## config.mk

```make
export PLATFORM = ihp-sg13g2
export DESIGN_NAME = writeback_arbiter
export DESIGN_NICKNAME = d
export VERILOG_FILES = /design/src/rtl/writeback_arbiter_pkg.sv /design/src/rtl/wb_pending_fifo.sv /design/src/rtl/writeback_arbiter.sv
export SDC_FILE = /design/constraint.sdc
export NUM_CORES = 1
export LEC_CHECK = 0
export ABC_AREA = 1
export BUFFER_PORTS_ARGS = -buffer_cell sg13g2_buf_2
export CORE_MARGIN = 35
export CORE_UTILIZATION = 40
export CTS_BUF_LIST = sg13g2_buf_4
export CTS_CLUSTER_SIZE = 4
export DETAILED_ROUTE_END_ITERATION = 16
export PLACE_DENSITY = 0.65
export SYNTH_ARGS = -nofsm -noshare
export SYNTH_HDL_FRONTEND = slang
export SYNTH_HIERARCHICAL = 1
export SYNTH_SLANG_ARGS = --single-unit
```

## constraint.sdc

```tcl
create_clock -name system_clock -period 2.1 [get_ports system_clock]
set_input_delay 0.315 -clock system_clock [delete_from_list [all_inputs] [get_ports system_clock]]
set_output_delay 0.315 -clock system_clock [all_outputs]
set_load 0.1 [all_outputs]
```

## src/rtl/writeback_arbiter_pkg.sv

```systemverilog
// Shared types and constants for the GPR writeback arbiter.
package writeback_arbiter_pkg;

    localparam int REG_ADDR_WIDTH = 5;
    localparam int DATA_WIDTH     = 32;
    localparam logic [REG_ADDR_WIDTH-1:0] REG_ZERO = 5'd0;

    // One buffered long-latency result; valid=0 marks a squashed (dead) entry.
    typedef struct packed {
        logic                      valid;
        logic [REG_ADDR_WIDTH-1:0] address;
        logic [DATA_WIDTH-1:0]     data;
    } wb_entry_t;

    // True when a decode source register is non-zero and equals the given address.
    function automatic logic addr_hit(input logic [REG_ADDR_WIDTH-1:0] query,
                                      input logic [REG_ADDR_WIDTH-1:0] address);
        return (query != REG_ZERO) && (query == address);
    endfunction

endpackage

```

## src/rtl/wb_pending_fifo.sv

```systemverilog
// Circular buffer of long-latency results with per-entry squash by address
// and address-match query ports for decode pending detection.
module wb_pending_fifo
    import writeback_arbiter_pkg::*;
#(
    parameter int DEPTH = 4
) (
    input  logic                      clk,
    input  logic                      rst_n,
    input  logic                      push,
    input  wb_entry_t                 push_entry,
    input  logic                      pop,
    input  logic                      squash_enable,
    input  logic [REG_ADDR_WIDTH-1:0] squash_address,
    input  logic [REG_ADDR_WIDTH-1:0] query_address_1,
    input  logic [REG_ADDR_WIDTH-1:0] query_address_2,
    output wb_entry_t                 head_entry,
    output logic [$clog2(DEPTH):0]    count,
    output logic                      match_1,
    output logic                      match_2
);

    localparam int PTR_WIDTH = $clog2(DEPTH);

    // A valid bit is 1 only for an occupied, unsquashed slot; popped slots are
    // cleared so the match logic never needs an occupancy mask.
    logic [DEPTH-1:0]          valid_reg;
    logic [DEPTH-1:0]          valid_next;
    logic [REG_ADDR_WIDTH-1:0] address_reg [DEPTH];
    logic [DATA_WIDTH-1:0]     data_reg    [DEPTH];
    logic [PTR_WIDTH-1:0]      wr_ptr_reg;
    logic [PTR_WIDTH-1:0]      rd_ptr_reg;
    logic [PTR_WIDTH:0]        count_reg;
    logic [PTR_WIDTH:0]        count_next;
    logic [DEPTH-1:0]          hit_1;
    logic [DEPTH-1:0]          hit_2;

    genvar gi;
    generate
        for (gi = 0; gi < DEPTH; gi++) begin : g_entry
            localparam logic [PTR_WIDTH-1:0] SLOT = PTR_WIDTH'(gi);

            // A fresh push wins; otherwise pop or a younger pipeline write kills the entry.
            assign valid_next[gi] = (push && (wr_ptr_reg == SLOT)) ? push_entry.valid :
                                    (valid_reg[gi]
                                     && !(pop && (rd_ptr_reg == SLOT))
                                     && !(squash_enable && (address_reg[gi] == squash_address)));

            assign hit_1[gi] = valid_reg[gi] && (address_reg[gi] == query_address_1);
            assign hit_2[gi] = valid_reg[gi] && (address_reg[gi] == query_address_2);
        end
    endgenerate

    // Occupancy changes by at most one per cycle; push and pop together cancel.
    always_comb begin
        count_next = count_reg;
        case ({push, pop})
            2'b10:   count_next = count_reg + 1'b1;
            2'b01:   count_next = count_reg - 1'b1;
            default: count_next = count_reg;
        endcase
    end

    // Control state: valid bits, pointers and count.
    always_ff @(posedge clk or negedge rst_n) begin
        if (!rst_n) begin
            valid_reg  <= '0;
            wr_ptr_reg <= '0;
            rd_ptr_reg <= '0;
            count_reg  <= '0;
        end else begin
            valid_reg <= valid_next;
            count_reg <= count_next;
            if (push) wr_ptr_reg <= wr_ptr_reg + 1'b1;
            if (pop)  rd_ptr_reg <= rd_ptr_reg + 1'b1;
        end
    end

    // Payload storage; contents are meaningless while the slot's valid bit is 0.
    always_ff @(posedge clk) begin
        if (push) begin
            address_reg[wr_ptr_reg] <= push_entry.address;
            data_reg[wr_ptr_reg]    <= push_entry.data;
        end
    end

    assign head_entry = '{valid:   valid_reg[rd_ptr_reg],
                          address: address_reg[rd_ptr_reg],
                          data:    data_reg[rd_ptr_reg]};
    assign count      = count_reg;
    assign match_1    = |hit_1;
    assign match_2    = |hit_2;

endmodule

```

## src/rtl/writeback_arbiter.sv

```systemverilog
// Sole driver of the GPR write port: pipeline writeback has priority, buffered
// long-latency results fill idle slots; provides pending flags and bypass.
module writeback_arbiter
    import writeback_arbiter_pkg::*;
#(
    parameter int DEPTH = 4
) (
    input  logic                      system_clock,
    input  logic                      system_reset_n,
    input  logic                      wb_valid,
    input  logic [REG_ADDR_WIDTH-1:0] wb_address,
    input  logic [DATA_WIDTH-1:0]     wb_data,
    input  logic                      lu_valid,
    output logic                      lu_ready,
    input  logic [REG_ADDR_WIDTH-1:0] lu_address,
    input  logic [DATA_WIDTH-1:0]     lu_data,
    output logic                      gpr_write_enable,
    output logic [REG_ADDR_WIDTH-1:0] gpr_write_address,
    output logic [DATA_WIDTH-1:0]     gpr_write_data,
    input  logic [REG_ADDR_WIDTH-1:0] query_address_1,
    input  logic [REG_ADDR_WIDTH-1:0] query_address_2,
    output logic                      pending_1,
    output logic                      pending_2,
    output logic                      bypass_valid_1,
    output logic                      bypass_valid_2,
    output logic [DATA_WIDTH-1:0]     bypass_data_1,
    output logic [DATA_WIDTH-1:0]     bypass_data_2,
    output logic [$clog2(DEPTH):0]    fifo_count
);

    localparam int CNT_WIDTH = $clog2(DEPTH) + 1;

    logic      wb_active;
    logic      lu_accept;
    logic      fifo_push;
    logic      fifo_pop;
    wb_entry_t push_entry;
    wb_entry_t head_entry;
    logic      match_1;
    logic      match_2;

    // Writes to r0 are dropped, so such a wb cycle is treated as idle.
    assign wb_active = wb_valid && (wb_address != REG_ZERO);

    // Ready looks only at the registered count, never at this cycle's pop.
    assign lu_ready  = (fifo_count < CNT_WIDTH'(DEPTH));
    assign lu_accept = lu_valid && lu_ready;
    assign fifo_push = lu_accept && (lu_address != REG_ZERO);

    // A same-cycle pipeline write to the same register makes the new entry dead on arrival.
    assign push_entry = '{valid:   !(wb_active && (wb_address == lu_address)),
                          address: lu_address,
                          data:    lu_data};

    // Squashed heads drain in any cycle; a live head only when the pipeline is idle.
    assign fifo_pop = (fifo_count != '0) && (!head_entry.valid || !wb_active);

    wb_pending_fifo #(
        .DEPTH (DEPTH)
    ) u_fifo (
        .clk             (system_clock),
        .rst_n           (system_reset_n),
        .push            (fifo_push),
        .push_entry      (push_entry),
        .pop             (fifo_pop),
        .squash_enable   (wb_active),
        .squash_address  (wb_address),
        .query_address_1 (query_address_1),
        .query_address_2 (query_address_2),
        .head_entry      (head_entry),
        .count           (fifo_count),
        .match_1         (match_1),
        .match_2         (match_2)
    );

    // Priority write mux; nothing reaches the register file while reset is held.
    always_comb begin
        gpr_write_enable  = 1'b0;
        gpr_write_address = REG_ZERO;
        gpr_write_data    = '0;
        if (system_reset_n) begin
            if (wb_active) begin
                gpr_write_enable  = 1'b1;
                gpr_write_address = wb_address;
                gpr_write_data    = wb_data;
            end else if (head_entry.valid) begin
                gpr_write_enable  = 1'b1;
                gpr_write_address = head_entry.address;
                gpr_write_data    = head_entry.data;
            end
        end
    end

    // Pending covers live buffered entries plus a result being accepted right now.
    always_comb begin
        pending_1 = 1'b0;
        pending_2 = 1'b0;
        if (system_reset_n) begin
            pending_1 = (query_address_1 != REG_ZERO)
                        && (match_1 || (lu_accept && (lu_address == query_address_1)));
            pending_2 = (query_address_2 != REG_ZERO)
                        && (match_2 || (lu_accept && (lu_address == query_address_2)));
        end
    end

    // Register-file reads are combinational, so forward the write in flight.
    always_comb begin
        bypass_valid_1 = gpr_write_enable && addr_hit(query_address_1, gpr_write_address);
        bypass_valid_2 = gpr_write_enable && addr_hit(query_address_2, gpr_write_address);
        bypass_data_1  = gpr_write_data;
        bypass_data_2  = gpr_write_data;
    end

endmodule

```

## ihp-sg13g2_excerpts/config.mk

```make
# Excerpt of ihp-sg13g2/config.mk
# The design's config.mk overrides what is set with ?=.
export DONT_USE_CELLS += \
sg13g2_lgcp_1 \
sg13g2_sighold \
sg13g2_slgcp_1 \
sg13g2_dfrbp_2
export MIN_ROUTING_LAYER    ?= Metal2
export MAX_ROUTING_LAYER    ?= Metal5
```

## ihp-sg13g2_excerpts/tech.lef

```lef
# Excerpt of ihp-sg13g2/lef/sg13g2_tech.lef
LAYER Metal2
  TYPE ROUTING ;
  DIRECTION VERTICAL ;
  PITCH 0.48 ;
  WIDTH 0.20 ;
END Metal2
LAYER Metal3
  TYPE ROUTING ;
  DIRECTION HORIZONTAL ;
  PITCH 0.42 ;
  WIDTH 0.20 ;
END Metal3
LAYER Metal4
  TYPE ROUTING ;
  DIRECTION VERTICAL ;
  PITCH 0.48 ;
  WIDTH 0.20 ;
END Metal4
LAYER Metal5
  TYPE ROUTING ;
  DIRECTION HORIZONTAL ;
  PITCH 0.42 ;
  WIDTH 0.20 ;
END Metal5
# Excerpt of ihp-sg13g2/lef/sg13g2_stdcell.lef
SITE CoreSite
  CLASS CORE ;
  SIZE 0.48 BY 3.78 ;
END CoreSite
```

## ihp-sg13g2_excerpts/setRC.tcl

```tcl
# Excerpt of ihp-sg13g2/setRC.tcl
# Resistance in kohm and capacitance in pF, per um of wire. Final timing uses extracted values instead.
set_layer_rc -layer Metal2 -resistance 2.53519E-03 -capacitance 1.69121E-04
set_layer_rc -layer Metal3 -resistance 1.54329E-03 -capacitance 1.82832E-04
set_layer_rc -layer Metal4 -resistance 6.31424E-04 -capacitance 1.66454E-04
set_layer_rc -layer Metal5 -resistance 6.84051E-04 -capacitance 8.57431E-05
set_wire_rc -signal -resistance 2.07259E-03 -capacitance 1.73072E-04
set_wire_rc -clock -resistance 2.48603E-03 -capacitance 1.44812E-04
```

## ihp-sg13g2_excerpts/cells.lib

```liberty
/* Parts of the Liberty data used for synthesis and timing (excerpt, values as in the source).
   Cells: for some kinds of gate, the type with the most total area after synthesis (run 1). Some
   cells of the worst setup path after synthesis (run 1) are included. Delay tables are given for
   some arcs of that path, cut to the rows and columns near its slews and loads. Where several
   tables fit an arc's edges, the slowest sets its delay; tables that set no delay on this path are
   left out. The other tables are samples, cut to their first index points. Everything else is left
   out. */
/* ihp-sg13g2/lib/sg13g2_stdcell_typ_1p20V_25C.lib */
library (sg13g2_stdcell_typ_1p20V_25C) {
  delay_model : table_lookup;
  capacitive_load_unit (1,pf);
  leakage_power_unit : "1pW";
  time_unit : "1ns";
  voltage_unit : "1V";
  nom_temperature : 25;
  nom_voltage : 1.2;
  operating_conditions (sg13g2_stdcell_typ_1p20V_25C) {
    process : 1;
    temperature : 25;
    voltage : 1.2;
  }
  lu_table_template (TIMING_DELAY_7x7ds1) {
    variable_1 : input_net_transition;
    variable_2 : total_output_net_capacitance;
  }
  power_lut_template (passive_POWER_7x1ds1) {
    variable_1 : input_transition_time;
  }
  cell (sg13g2_a21oi_1) {
    area : 9.072;
    cell_leakage_power : 114.477;
    pin (Y) {
      direction : "output";
      function : "!((A1*A2)+B1)";
      timing () {
        related_pin : "B1";
        timing_sense : negative_unate;
        timing_type : combinational;
        when : "(A1 * !A2)";
        cell_rise (TIMING_DELAY_7x7ds1) {
          index_1 ("0.0186, 0.0966");
          index_2 ("0.0648, 0.108");
          values ( \
            "0.41776, 0.667508", \
            "0.453705, 0.703854" \
          );
        }
      }
    }
    pin (A1) {
      direction : "input";
      capacitance : 0.00301392;
      rise_capacitance : 0.00298592;
      fall_capacitance : 0.00304192;
    }
    pin (A2) {
      direction : "input";
      capacitance : 0.00304949;
      rise_capacitance : 0.00309582;
      fall_capacitance : 0.00300316;
    }
    pin (B1) {
      direction : "input";
      capacitance : 0.00287829;
      rise_capacitance : 0.0029488;
      fall_capacitance : 0.00280779;
    }
  }
  cell (sg13g2_buf_1) {
    area : 7.2576;
    pin (X) {
      direction : "output";
      function : "A";
      timing () {
        related_pin : "A";
        timing_sense : positive_unate;
        timing_type : combinational;
        cell_rise (TIMING_DELAY_7x7ds1) {
          index_1 ("0.6408, 1.263");
          index_2 ("0.039, 0.0648, 0.108");
          values ( \
            "0.292117, 0.363637, 0.483223", \
            "0.358203, 0.429152, 0.5489" \
          );
        }
      }
    }
    pin (A) {
      direction : "input";
      capacitance : 0.00226339;
      rise_capacitance : 0.00229273;
      fall_capacitance : 0.00223405;
    }
  }
  cell (sg13g2_dfrbpq_1) {
    area : 48.9888;
    cell_leakage_power : 510.516;
    pin (Q) {
      direction : "output";
      function : "IQ";
      timing () {
        related_pin : "CLK";
        timing_sense : non_unate;
        timing_type : rising_edge;
        cell_rise (TIMING_DELAY_7x7ds1) {
          index_1 ("0.0186, 0.0966");
          index_2 ("0.001, 0.0234");
          values ( \
            "0.156312, 0.221556", \
            "0.193883, 0.259702" \
          );
        }
      }
    }
    pin (CLK) {
      direction : "input";
      capacitance : 0.00276968;
      rise_capacitance : 0.00296935;
      fall_capacitance : 0.00253673;
      internal_power () {
        rise_power (passive_POWER_7x1ds1) {
          index_1 ("0.0186, 0.0966, 0.174");
          values ( \
            "0.0110468, 0.0106605, 0.0106869" \
          );
        }
      }
    }
    pin (D) {
      direction : "input";
      capacitance : 0.00141962;
      rise_capacitance : 0.00140953;
      fall_capacitance : 0.00142972;
    }
    pin (RESET_B) {
      direction : "input";
      capacitance : 0.00508666;
      rise_capacitance : 0.00509659;
      fall_capacitance : 0.00507838;
    }
    ff (IQ,IQN) {
      clear : "RESET_B'";
      clocked_on : "CLK";
      next_state : "D";
    }
  }
  cell (sg13g2_inv_1) {
    area : 5.4432;
    pin (Y) {
      direction : "output";
      function : "!(A)";
      timing () {
        related_pin : "A";
        timing_sense : negative_unate;
        timing_type : combinational;
        cell_fall (TIMING_DELAY_7x7ds1) {
          index_1 ("0.0186, 0.0966, 0.174");
          index_2 ("0.001, 0.0234, 0.039");
          values ( \
            "0.0198838, 0.0721482, 0.106608", \
            "0.0396842, 0.11785, 0.155482", \
            "0.0504068, 0.151895, 0.196172" \
          );
        }
      }
    }
    pin (A) {
      direction : "input";
      capacitance : 0.00286745;
      rise_capacitance : 0.0029192;
      fall_capacitance : 0.00281571;
    }
  }
  cell (sg13g2_nand2_1) {
    area : 7.2576;
    pin (Y) {
      direction : "output";
      function : "!(A*B)";
      timing () {
        related_pin : "A";
        timing_sense : negative_unate;
        timing_type : combinational;
        cell_rise (TIMING_DELAY_7x7ds1) {
          index_1 ("0.0186, 0.0966");
          index_2 ("0.001, 0.0234");
          values ( \
            "0.022718, 0.0868603", \
            "0.0437056, 0.129513" \
          );
        }
      }
    }
    pin (A) {
      direction : "input";
      capacitance : 0.00288593;
      rise_capacitance : 0.00292764;
      fall_capacitance : 0.00284422;
    }
    pin (B) {
      direction : "input";
      capacitance : 0.00297812;
      rise_capacitance : 0.00309603;
      fall_capacitance : 0.0028602;
    }
  }
  cell (sg13g2_nor2_1) {
    area : 7.2576;
    cell_leakage_power : 82.9235;
    pin (Y) {
      direction : "output";
      function : "!(A+B)";
    }
    pin (A) {
      direction : "input";
      capacitance : 0.00304068;
      rise_capacitance : 0.00301218;
      fall_capacitance : 0.00306918;
    }
    pin (B) {
      direction : "input";
      capacitance : 0.00291906;
      rise_capacitance : 0.00299277;
      fall_capacitance : 0.00284534;
    }
  }
}
```

## Word-level counts from Yosys, hierarchy flattened

Memories as Yosys holds them, arrays and structs flattened.
Cells that the tools add are included.

| word-level totals | value |
|---|---|
| register bits after elaboration | 11 |
| RAM bits | 148 |
| input port bits | 88 |
| output and inout port bits | 110 |
| word-level logic and storage cells | 122 |
| memories | 2 |

| operators by class | value |
|---|---|
| add/subtract/negate cells | 4 |
| order comparisons | 2 |
| equal/unequal tests | 25 |
| muxes and demuxes | 20 |
| reductions and logical operators | 65 |

Memory list:

| name | words | width | rd ports | clocked after memory_dff | write ports | RTL line | source |
|---|---|---|---|---|---|---|---|
| u_fifo.data_reg | 4 | 32 | 1 | 0 | 1 | wb_pending_fifo.sv:30 | `logic [DATA_WIDTH-1:0] data_reg [DEPTH];` |
| u_fifo.address_reg | 4 | 5 | 5 | 0 | 1 | wb_pending_fifo.sv:29 | `logic [REG_ADDR_WIDTH-1:0] address_reg [DEPTH];` |

Operators with widths:

| operator | count |
|---|---|
| 32-bit two-way mux | 3 |
| 5-bit equality test | 17 |
| 1-bit logical AND | 41 |
| 5-bit nonzero test | 4 |
| 5-bit two-way mux | 3 |
| 1-bit two-way mux | 12 |
| 1-bit zero test | 11 |
| 2-bit equality test (second input constant) | 5 |
| 4-bit OR reduction | 2 |
| 2-bit by 1-bit equality test with 1-bit output (second input constant) | 3 |
| 3-bit case mux with 2 select lines | 1 |
| 2-bit by 1-bit adder with 2-bit output (second input constant) | 2 |
| 2-bit zero test | 2 |
| 3-bit by 1-bit adder with 3-bit output (second input constant) | 1 |
| 1-bit logical OR | 3 |
| 2-bit by 3-bit less-than comparator with 1-bit output (second input constant) | 1 |
| 3-bit less-than comparator (second input constant) | 1 |
| 3-bit nonzero test | 1 |
| 3-bit by 1-bit subtractor with 3-bit output (second input constant) | 1 |
| 1-bit binary-select mux with 2-bit select | 1 |
| 2-bit nonzero test | 1 |

## Logic depth before layout (Yosys ltp)

Gate-level depths: netlist (run 1).

| depth | value |
|---|---|
| word-level depth | 10 |
| depth in mapped cells | 16 |
| gate-level depth less buffers | 13 |

## Hierarchy

The synthesis (run 1) kept the hierarchy.

Modules (own cells, without submodules):

| module | times used | cells each | area an instance (um2) | sequential area each (um2) |
|---|---|---|---|---|
| wb_pending_fifo | 1 | 887 | 14329.1 | 7789.2 |
| writeback_arbiter | 1 | 289 | 2373.2 | 0.0 |

## Worst setup path before layout (run 1)

Ideal clock, no wire load.

| timing path | value |
|---|---|
| path kind | register to output |
| start | register u_fifo.rd_ptr_reg[0] |
| end | output port bypass_data_2[11] |
| data arrival time | 2.362 ns |
| required time | 1.785 ns |
| setup slack | -0.577 ns |
| stages on the path, launching flop included | 15 |
| path buffers | 6 |
| path through | dfrbpq_1 > buf_2 > nand2_1 > inv_1 > buf_4 > buf_4 > a22oi_1 > nand2_1 > inv_1 > a21oi_2 > buf_4 > inv_2 > buf_1 > a21oi_1 > buf_1 |

RTL lines:

| element | RTL line | source |
|---|---|---|
| start, declared | wb_pending_fifo.sv:32 | `logic [PTR_WIDTH-1:0] rd_ptr_reg;` |
| start signal, assigned | wb_pending_fifo.sv:75 | `if (pop) rd_ptr_reg <= rd_ptr_reg + 1'b1;` |
| end, declared | writeback_arbiter.sv:27 | `output logic [DATA_WIDTH-1:0] bypass_data_2,` |

## Use of the excerpt's cells after synthesis (run 1)

Instances and area:

| cell | count | total area (um2) |
|---|---|---|
| dfrbpq_1 | 159 | 7789.2 |
| a21oi_1 | 179 | 1623.9 |
| nor2_1 | 198 | 1437.0 |
| nand2_1 | 182 | 1320.9 |
| buf_1 | 90 | 653.2 |
| inv_1 | 85 | 462.7 |
| types not in the excerpt (26) | 283 | 3415.4 |
| all cells | 1176 | 16702.2 |

## Worst setup path after synthesis (run 1), arc by arc

Ideal clock, no wire load.

| start of the path | value |
|---|---|
| path kind | register to output |
| launch clock arrival | 0.0000 ns |

Arcs:

| cell | pins | transitions | input slew (ns) | fanout | load capacitance (pF) | arc delay (ns) | output arrival (ns) |
|---|---|---|---|---|---|---|---|
| dfrbpq_1 | CLK to Q | rise to rise | 0.0000 | 1 | 0.0027 | 0.1522 | 0.1522 |
| buf_2 | A to X | rise to rise | 0.0235 | 6 | 0.0207 | 0.0887 | 0.2409 |
| nand2_1 | B to Y | rise to fall | 0.0535 | 2 | 0.0057 | 0.0666 | 0.3075 |
| inv_1 | A to Y | fall to rise | 0.0474 | 2 | 0.0062 | 0.0445 | 0.3519 |
| buf_4 | A to X | rise to rise | 0.0385 | 10 | 0.0324 | 0.1072 | 0.4591 |
| buf_4 | A to X | rise to rise | 0.0495 | 10 | 0.0308 | 0.1119 | 0.5710 |
| a22oi_1 | B2 to Y | rise to fall | 0.0484 | 1 | 0.0028 | 0.0525 | 0.6235 |
| nand2_1 | A to Y | fall to rise | 0.0484 | 2 | 0.0061 | 0.0472 | 0.6707 |
| inv_1 | A to Y | rise to fall | 0.0436 | 1 | 0.0060 | 0.0397 | 0.7104 |
| a21oi_2 | A2 to Y | fall to rise | 0.0294 | 2 | 0.0095 | 0.0801 | 0.7906 |
| buf_4 | A to X | rise to rise | 0.0666 | 10 | 0.1403 | 0.2057 | 0.9963 |
| inv_2 | A to Y | rise to fall | 0.1538 | 5 | 0.0127 | 0.0666 | 1.0628 |
| buf_1 | A to X | fall to fall | 0.0476 | 10 | 0.0281 | 0.1311 | 1.1939 |
| a21oi_1 | B1 to Y | fall to rise | 0.0939 | 3 | 0.1046 | 0.6828 | 1.8768 |
| buf_1 | A to X | rise to rise | 0.8740 | 1 | 0.1000 | 0.4857 | 2.3625 |

| at the end point | value |
|---|---|
| data arrival time | 2.3625 ns |
| required time | 1.7850 ns |
| setup slack | -0.5775 ns |

==> reports/results.md, run 1 <==
| Result | Value |
|:---|:---|
| Average cell area after synthesis | 14.2 sq um |
| Metal3 usage in global routing | 11.1% |
| Port Buffers | 197 |
| Post-route cell area | 25000 sq um |
| Reg2Reg Depth | 9 |
| Clock sink total | 159 |
| Final Util | 61.1% |
| Cell area reported after detailed placement | 23300 sq um |
| Total half-perimeter wirelength after legalization and detailed placement | 35900 um |
| Highest ir drop seen on vdd | 9.99 mV |
| Tap Cells | 0 |
| Final Routed Wirelength | 44200 um |
| Number of placed I/O pins | 198 |
| CTS tree | built |
| Sequential element share of the synthesized area | 46.6% |
| Number of global-route vias before repair | 8913 |
| Flop and latch count out of synthesis | 159 |
| Pin count of the biggest net entering global routing | 17 |
| WP data required | 1.78 ns |
| Max FFs per register | 128 |
| Number of setup violations in the final report | 1 |
| Master cell of the clock root buffer | buf_4 |
| Max Clk Rate | 475 MHz |
| Crit path launch | u_fifo/rd_ptr_reg[1]$_DFFE_PN0P_ |
| 1st-iter DRT viols | 473 |
| Core Footprint | 40900 sq um |
| Source-to-sink clock delay at the later pin of the worst-skew pair | 0.39 ns |
| Biggest area consumer among synthesized cells | dfrbpq_1 |
| Length of the first detailed-routing pass in iterations | 5 |
| Depth of the CTS H-tree | 5 |
| Worst Hold Class | input port to asynchronous set/reset pin |
| R2r startpoint | u_fifo/count[2]$_DFFE_PN0P_ |
| DR vias/cell | 5.56 |
| End of the worst register-to-register path | u_fifo/address_reg[1][2]$_DFFE_PP_ |
| GRT Total Usage | 7.57% |
| Max-capacitance violation count | 0 |
| Minimum setup slack in the final design | -0.00584 ns |
| ANT nets after route | 0 |
| Kind of capture point of the worst setup path | output port |
| Setup slack of the worst register-to-register path | 0.46 ns |
| Setup repair after global routing missed its margin | yes |
| Yosys top cell area share | 46.6% |
| DIE AREA | 75300 sq um |
| Netlist cell types | 32 |
| Result of the run | finished, violations left |
| Site row count | 53 |
| Nets | 1682 |
| Post-Place Worst Slack | 0.0885 ns |
| Maximum buffer depth of the clock tree | 3 |
| End point of the critical path | bypass_valid_1 |
| Worst setup path category | flip-flop to output port |
| Crit path max fanout | 5 |
| Metal4 usage in global routing | 0.106% |
| CTS buffer count | 49 |
| Final max-slew violation count | 0 |
| Weighted congestion reported at the end of routability-driven placement | 0.539 |
| Critical Path Start Type | flip-flop |
| Metal2 GRT Util | 20.0% |
| Mapped Area | 16700 sq um |
| Endpoint arrival time on the critical path | 1.79 ns |
| Maximum clock skew at final layout | 0.0131 ns |
| Area contributors post-synth | dfrbpq_1 47%, a21oi_1 9.7%, nor2_1 8.6%, nand2_1 7.9%, a22oi_1 5.1% |
| Fraction of final layout cells sized beyond drive strength 1 | 25.9% |
| Most crowded layer after global routing | Metal2 |
| Starting density of the core | 40.9% |
| Count of warnings emitted by yosys | 4 |
| Wire length of the first global-routing pass | 66300 um |
| Die height | 274 um |
| Antenna Cells | 0 |
| Violated checks | max-fanout violations, negative setup slack |
| Pwr per Cell Area | 647 nW/um^2 |
| Number of DRC violations after detailed routing | 0 |
| Die Width | 274 um |
| Vias after detailed routing | 8851 |
| Tmin final | 2.11 ns |
| Count of final hold-check violations | 0 |
| Syn Inst Count | 1176 |
| Layout area overhead | 49.4% |
| Antenna violations before repair | 0 |
| Leakage power of the design | 1.25 uW |
| Wire length per cell after detailed routing | 27.7 um |
| Part of the cycle the worst path needs | 100% |
| Measured slew at the worst slew-check pin | 0.385 ns |
| Max-fanout violation count | 1 |
| Worst slew margin | 84.6% |
| Total overflow reported by the global router | 0 |
| Clock-pin transition on the worst setup and hold timing paths | 0.04 ns |
[placed cells by master (no fill, tap or decap)]
cell,n
a21oi_1,146
a21oi_2,37
a221oi_1,1
a22oi_1,78
and2_1,2
buf_1,72
buf_16,102
buf_2,123
buf_4,57
buf_8,52
dfrbpq_1,157
dfrbpq_2,2
inv_1,80
inv_2,8
inv_8,2
mux2_1,1
nand2_1,178
nand2_2,19
nand2b_1,3
nand3_1,17
nand3b_1,1
nand4_1,3
nor2_1,195
nor2_2,5
nor2b_1,9
nor2b_2,1
nor3_1,14
nor3_2,5
nor4_1,2
o21ai_1,17
tiehi,148
xnor2_1,26
xor2_1,30
[layout make-up]
| type | instances | area (sq um) |
|---|---|---|
| tie cells | 148 | 1070 |
| flip-flops and latches | 159 | 7790 |
| multi-input cells | 790 | 7250 |
| fillers | 2096 | 15900 |
| inverters | 89 | 524 |
| repair buffers | 357 | 7610 |
| clock inverters | 1 | 5.44 |
| clock buffers | 49 | 711 |
[kinds of logic (layout without fill, tap and decap cells)]
family / after synthesis / count (layout) / synth area share, %
AO/OA/AOI/OAI: 279 / 279 / 16.1
multiplexers: 1 / 1 / 0.109
AND/OR/NAND/NOR: 454 / 454 / 21.0
flip-flops: 159 / 159 / 46.6
other: 1 / 148 / 0.0435
XOR/XNOR: 56 / 56 / 4.87
buffers and inverters: 226 / 496 / 11.2
[metal layers]
metal | vias up | routed length, um
Metal5 | - | 0
Metal4 | 0 | 1650
Metal3 | 245 | 17500
Metal2 | 4021 | 25000
Metal1 | 4585 | -
[how the worst min path moves through the flow]
stage          slack (ns)                              from  depth (start not counted)                               end
2_1_floorplan        0.28   u_fifo/data_reg[1][0]$_DFFE_PP_                          2   u_fifo/data_reg[1][0]$_DFFE_PP_
6_report             0.15                    system_reset_n                          1       u_fifo/count[1]$_DFFE_PN0P_
3_5_place_dp         0.29  u_fifo/data_reg[1][11]$_DFFE_PP_                          2  u_fifo/data_reg[1][11]$_DFFE_PP_
5_1_grt              0.10                        lu_data[6]                          3   u_fifo/data_reg[0][6]$_DFFE_PP_
3_3_place_gp         0.29       u_fifo/count[2]$_DFFE_PN0P_                          1       u_fifo/count[2]$_DFFE_PN0P_
4_1_cts              0.12                        lu_data[6]                          3   u_fifo/data_reg[3][6]$_DFFE_PP_
[cells in the mapped netlist (all sizes together)]
master	number
nand3b	1
nor2b	10
a221oi	1
nand3	17
and2	2
dfrbpq	159
inv	89
o21ai	17
a22oi	78
xnor2	26
nor3	19
nor4	2
nor2	200
buf	137
tiehi	1
a21oi	183
mux2	1
nand4	3
xor2	30
nand2b	3
nand2	197
[critical path, stage by stage (launching register included)]
cell      delay [ns]
dfrbpq_2        0.24
inv_2           0.04
nand2_2         0.04
inv_2           0.04
a22oi_1         0.10
nand2_2         0.08
inv_2           0.06
a21oi_2         0.12
buf_8           0.12
nand2_2         0.04
buf_1           0.08
xnor2_1         0.08
nand3_1         0.10
nor2_2          0.12
buf_16          0.12
[metrics by stage]
step,cells,total power [uW],hold WS [ns],TNS (ns)
4_1_cts,1580,16000,0.120,0
2_1_floorplan,1323,11500,0.282,-0.414
6_report,1593,16100,0.145,-0.00584
3_5_place_dp,1500,14100,0.293,0
5_1_grt,1593,16900,0.103,-1.19
3_3_place_gp,1500,14000,0.291,0
[power breakdown]
part,internal [uW],switching (uW)
logic,3460,4260
clock network,853,760
registers,6100,718
[repair_timing]
action / CTS / global route
pin swaps: 11 / 7
endpoints found under the setup margin: 98 / 95
setup buffers: 30 / 13
hold buffers: 0 / 0
gates resized for setup: 25 / 25
Power figures use the tool's default switching activity.
==> run 2, diff against run 1 <==
Settings changed: REMOVE_ABC_BUFFERS set to 1.
==> reports/results.md, run 2 (same netlist as run 1, synthesis figures left out) <==
| Result | Value |
|:---|:---|
| Source-to-sink clock delay at the later pin of the worst-skew pair | 0.40 ns |
| Setup slack of the worst register-to-register path | 0.08 ns |
| Final max-slew violation count | 0 |
| Crit path max fanout | 8 |
| Most common cell after layout, fill and taps aside | nor2_1 |
| Violated checks | max-fanout violations |
| Endpoint arrival time on the critical path | 1.78 ns |
| Master cell of the clock root buffer | buf_4 |
| Final Util | 62.4% |
| Depth of the CTS H-tree | 5 |
| Total half-perimeter wirelength after legalization and detailed placement | 35600 um |
| WP data required | 1.78 ns |
| Measured slew at the worst slew-check pin | 0.361 ns |
| Fraction of final layout cells sized beyond drive strength 1 | 27.2% |
| Setup repair after global routing missed its margin | yes |
| Port Buffers | 197 |
| Starting density of the core | 40.9% |
| Maximum clock skew at final layout | 0.00897 ns |
| DR vias/cell | 5.52 |
| Total overflow reported by the global router | 0 |
| Setup TNS | 0 ns |
| Worst slew margin | 85.6% |
| Cell with the largest stage delay on the worst path | dfrbpq_2 |
| R2r startpoint | u_fifo/rd_ptr_reg[0]$_DFFE_PN0P_ |
| Tap Cells | 0 |
| Total placed cells including tap cells | 1529 |
| GRT Total Usage | 7.54% |
| CTS tree | built |
| Count of final hold-check violations | 0 |
| Length of the first detailed-routing pass in iterations | 5 |
| Reg2Reg Depth | 24 |
| Antenna violations before repair | 0 |
| Pwr per Cell Area | 647 nW/um^2 |
| Max FFs per register | 128 |
| CTS buffer count | 49 |
| Cell mode on critical path | nand2_2 |
| Number of global-route vias before repair | 9070 |
| Nets | 1702 |
| Commonest cells after routing, fill and taps aside | 189 x nor2_1, 167 x nand2_1, 157 x dfrbpq_1 |
| Final Routed Wirelength | 44800 um |
| Number of DRC violations after detailed routing | 0 |
| Max-fanout violation count | 1 |
| Part of the cycle the worst path needs | 99.5% |
| Wire length per cell after detailed routing | 27.8 um |
| Number of placed I/O pins | 198 |
| Crit-path max cell delay | 0.23 ns |
| Result of the run | finished, violations left |
| Vias after detailed routing | 8904 |
| Max Clk Rate | 478 MHz |
| Largest delay contributor family on the critical path | simple AND/OR/NAND/NOR gates |
| Pin count of the biggest net entering global routing | 17 |
| Wire length of the first global-routing pass | 66000 um |
| Layout area overhead | 52.7% |
| Weighted congestion reported at the end of routability-driven placement | 0.568 |
| Worst Hold Class | input port to asynchronous set/reset pin |
| Die Width | 274 um |
| Maximum buffer depth of the clock tree | 3 |
| Final cell count without fillers | 1613 |
| ANT nets after route | 0 |
| Worst setup path category | flip-flop to output port |
| Leakage power of the design | 1.23 uW |
| Cell Chain, Critical Path | buf_8 -> nand2_2 -> inv_2 -> buf_2 -> a22oi_1 -> nand2_1 -> nand2_2 -> nand2_2 -> nand2_2 -> nand2_1 -> nand2_1 -> nor2_2 -> nand2_2 -> nor2b_2 -> buf_16 |
| Count of buffering cells on the critical path with inverters included | 4 |
| Tmin final | 2.09 ns |
| Number of setup violations in the final report | 0 |
| Clock sink total | 159 |
| Core Footprint | 40900 sq um |
| Highest ir drop seen on vdd | 11.2 mV |
| Total Power | 16500 uW |
| DIE AREA | 75300 sq um |
| Crit path launch | u_fifo/rd_ptr_reg[0]$_DFFE_PN0P_ |
| Clock-pin transition on the worst setup and hold timing paths | 0.04 ns |
| 1st-iter DRT viols | 395 |
| Site row count | 53 |
| Kind of capture point of the worst setup path | output port |
| Path length in cells of the critical path | 15 |
| Antenna Cells | 0 |
| Tightest hold margin | 0.124 ns |
| Max-capacitance violation count | 0 |
| Die height | 274 um |
| Critical Path Start Type | flip-flop |
run 2: where the power goes:
part           total, uW  internal, uW  switching (uW)
clock network       1610           853             757
registers           6830          6100             732
logic               8060          3710            4350
total              16500         10700            5840
run 2: worst paths after layout:
kind	endpoint
min in group system_clock	u_fifo/data_reg[1][6]$_DFFE_PP_
max	bypass_valid_2
max reg2reg	u_fifo/count[2]$_DFFE_PN0P_
max in group asynchronous	u_fifo/valid_reg[3]$_DFF_PN0_
min reg2reg	u_fifo/count[2]$_DFFE_PN0P_
min	u_fifo/count[0]$_DFFE_PN0P_
run 2: routing by layer:
layer	track usage, %	share of wire [%]	up-vias	wire length [um]
Metal1	-	-	4621	-
Metal2	17.9	51	4049	22900
Metal3	12.7	45	234	20400
Metal4	0.101	3.4	0	1500
Metal5	0	0	-	0
run 2: timing repair:
item                       CTS  global route
pin swaps                    4            10
hold buffers                 0             0
setup endpoints to repair   99           109
gates resized for setup     47           152
setup buffers               27            14
cloned                       0             0
run 2: area by class of cell:
type	instances	area, sq um
flip-flops and latches	159	7790
clock buffers	49	711
inverters	89	530
clock inverters	1	5.44
repair buffers	377	8080
tie cells	148	1070
multi-input cells	790	7320
fillers	2071	15400
run 2: worst register-to-register path, stage delays in order, from the launching register on:
cell and delay, ns:
dfrbpq_2 0.23, buf_8 0.09, nand2_2 0.04, inv_2 0.03, a22oi_1 0.09, nand2_2 0.09
buf_1 0.08, buf_1 0.07, buf_1 0.06, buf_1 0.07, buf_1 0.07, buf_1 0.06
buf_1 0.06, buf_1 0.06, buf_1 0.06, buf_1 0.06, buf_1 0.07, buf_2 0.07
a22oi_1 0.10, inv_2 0.08, nor2_2 0.10, buf_1 0.10, a21oi_2 0.06, nand2_2 0.04
xnor2_1 0.08
run 2: through the flow:
stage / setup slack [ns] / cell area (sq um)
finish: 0.00952 / 25500
detailed placement: 0.0818 / 23200
floorplan: -2.23 / 16400
global placement: 0.113 / 23200
global route: -0.129 / 25500
CTS: 0.00241 / 24400
==> run 3, diff against run 2 <==
Settings changed: CORE_MARGIN 35 to 20, GPL_ROUTABILITY_DRIVEN set to 0.
==> reports/results.md, run 3 (same netlist as run 1, synthesis figures left out) <==
| Result | Value |
|:---|:---|
| Result of the run | finished, violations left |
| Violated checks | max-fanout violations |
| Die Width | 244 um |
| Layout area overhead | 47.6% |
| Total half-perimeter wirelength after legalization and detailed placement | 31800 um |
| Reg2Reg Depth | 9 |
| Worst slew margin | 86.0% |
| Wire length per cell after detailed routing | 25.2 um |
| CTS tree | built |
| Port Buffers | 197 |
| Wire length of the first global-routing pass | 60800 um |
| Number of placed I/O pins | 198 |
| Endpoint arrival time on the critical path | 1.76 ns |
| Setup TNS | 0 ns |
| Total overflow reported by the global router | 0 |
| Total Power | 15900 uW |
| Pin count of the biggest net entering global routing | 17 |
| Clock sink total | 159 |
| Max Clk Rate | 483 MHz |
| Setup slack of the worst register-to-register path | 0.46 ns |
| Clock-pin transition on the worst setup and hold timing paths | 0.04 ns |
| DR vias/cell | 5.48 |
| End of the worst register-to-register path | u_fifo/data_reg[0][6]$_DFFE_PP_ |
| Crit path max fanout | 7 |
| Number of global-route vias before repair | 8783 |
| Most crowded layer after global routing | Metal2 |
| Max FFs per register | 128 |
| DIE AREA | 59700 sq um |
| Cell with the largest stage delay on the worst path | dfrbpq_2 |
| Leakage power of the design | 1.26 uW |
| Antenna Cells | 0 |
| GRT Total Usage | 8.79% |
| Final Util | 60.3% |
| Maximum buffer depth of the clock tree | 3 |
| Core Footprint | 40900 sq um |
| R2r startpoint | u_fifo/count[2]$_DFFE_PN0P_ |
| Die height | 244 um |
| Hold buffer count at cts | 0 |
| Antenna violations before repair | 0 |
| Minimum setup slack in the final design | 0.0294 ns |
| Metal2 GRT Util | 21.2% |
| Max-fanout violation count | 1 |
| Count of final hold-check violations | 0 |
| Maximum clock skew at final layout | 0.0153 ns |
| Post-Place Worst Slack | 0.126 ns |
| Final max-slew violation count | 0 |
| Highest ir drop seen on vdd | 11.3 mV |
| Tmin final | 2.07 ns |
| Master cell of the clock root buffer | buf_4 |
| Pwr per Cell Area | 645 nW/um^2 |
| Depth of the CTS H-tree | 5 |
| Length of the first detailed-routing pass in iterations | 5 |
| Crit-path max cell delay | 0.24 ns |
| Part of the cycle the worst path needs | 98.6% |
| Final Routed Wirelength | 40000 um |
| Number of DRC violations after detailed routing | 0 |
| 1st-iter DRT viols | 384 |
| CTS buffer count | 49 |
| ANT nets after route | 0 |
| Site row count | 53 |
| Fraction of final layout cells sized beyond drive strength 1 | 24.9% |
| Metal3 usage in global routing | 14.6% |
| Worst setup path category | flip-flop to output port |
| Commonest cells after routing, fill and taps aside | 193 x nor2_1, 172 x nand2_1, 169 x a21oi_1 |
| WP data required | 1.78 ns |
| Worst Hold Class | input port to asynchronous set/reset pin |
| Setup repair after global routing missed its margin | yes |
| Starting density of the core | 40.9% |
| Source-to-sink clock delay at the later pin of the worst-skew pair | 0.40 ns |
| Cell Chain, Critical Path | nand2_1 -> inv_2 -> a22oi_1 -> nand2_1 -> inv_1 -> a21oi_2 -> buf_8 -> buf_4 -> nand2_2 -> nand2_1 -> nand2_2 -> nor2_2 -> nand2_2 -> nor2b_2 -> buf_16 |
| Tap Cells | 0 |
| Measured slew at the worst slew-check pin | 0.351 ns |
| Nets | 1674 |
| Most common cell after layout, fill and taps aside | nor2_1 |
| FILL cells | 2150 |
| Critical Path Start Type | flip-flop |
| Number of setup violations in the final report | 0 |
| Metal4 usage in global routing | 0.0148% |
| Max-capacitance violation count | 0 |
| Kind of capture point of the worst setup path | output port |
| Vias after detailed routing | 8681 |
-- run 3: metal layers --
layer   routed length, um  vias to the layer above
Metal1                  -                     4568
Metal2              20500                     3907
Metal3              18200                      206
Metal5                  0                        -
Metal4               1320                        0
-- run 3: area by class of cell --
type	count	area (sq um)	area share (%)
Sequential cell	159	7790	31.6
Timing Repair Buffer	349	7410	30.0
Multi-Input combinational cell	790	7150	29.0
Tie cell	148	1070	4.36
Clock buffer	49	711	2.88
Inverter	89	521	2.11
Clock inverter	1	5.44	0.0221
-- run 3: how the worst max path moves through the flow --
stage,start,to,cells after the start
2_1_floorplan,u_fifo/rd_ptr_reg[0]$_DFFE_PN0P_,bypass_data_1[0],7
3_3_place_gp,wb_address[1],bypass_data_2[6],11
3_5_place_dp,wb_address[1],gpr_write_data[6],11
4_1_cts,u_fifo/rd_ptr_reg[0]$_DFFE_PN0P_,bypass_valid_2,15
5_1_grt,u_fifo/rd_ptr_reg[0]$_DFFE_PN0P_,bypass_valid_2,15
6_report,u_fifo/rd_ptr_reg[0]$_DFFE_PN0P_,bypass_valid_2,15
-- run 3: what timing repair did --
action	CTS	global route
gates cloned	0	0
endpoints found under the hold margin	0	0
pin swaps	3	5
endpoints found under the setup margin	98	98
setup buffers	3	11
resized for setup	50	76
-- run 3: report_power, final --
group	switching [uW]	total (uW)	internal, uW
clock network	746	1600	853
logic	4110	7500	3390
registers	714	6810	6100
total	5570	15900	10300
-- run 3: metrics by stage --
step	hold WS [ns]	instance area, sq um	instances
2_1_floorplan	0.282	16400	1186
4_1_cts	0.116	24100	1574
5_1_grt	0.0887	24700	1585
6_report	0.132	24700	1585
3_5_place_dp	0.289	23200	1521
3_3_place_gp	0.283	23200	1521
-- run 3: worst max-delay path: cells and delay by family, from the launching register on --
family                 cells  cell delay, ns
AO/OA/AOI/OAI              2            0.17
buffers and inverters      5            0.42
flip-flops                 1            0.24
AND/OR/NAND/NOR            8            0.54
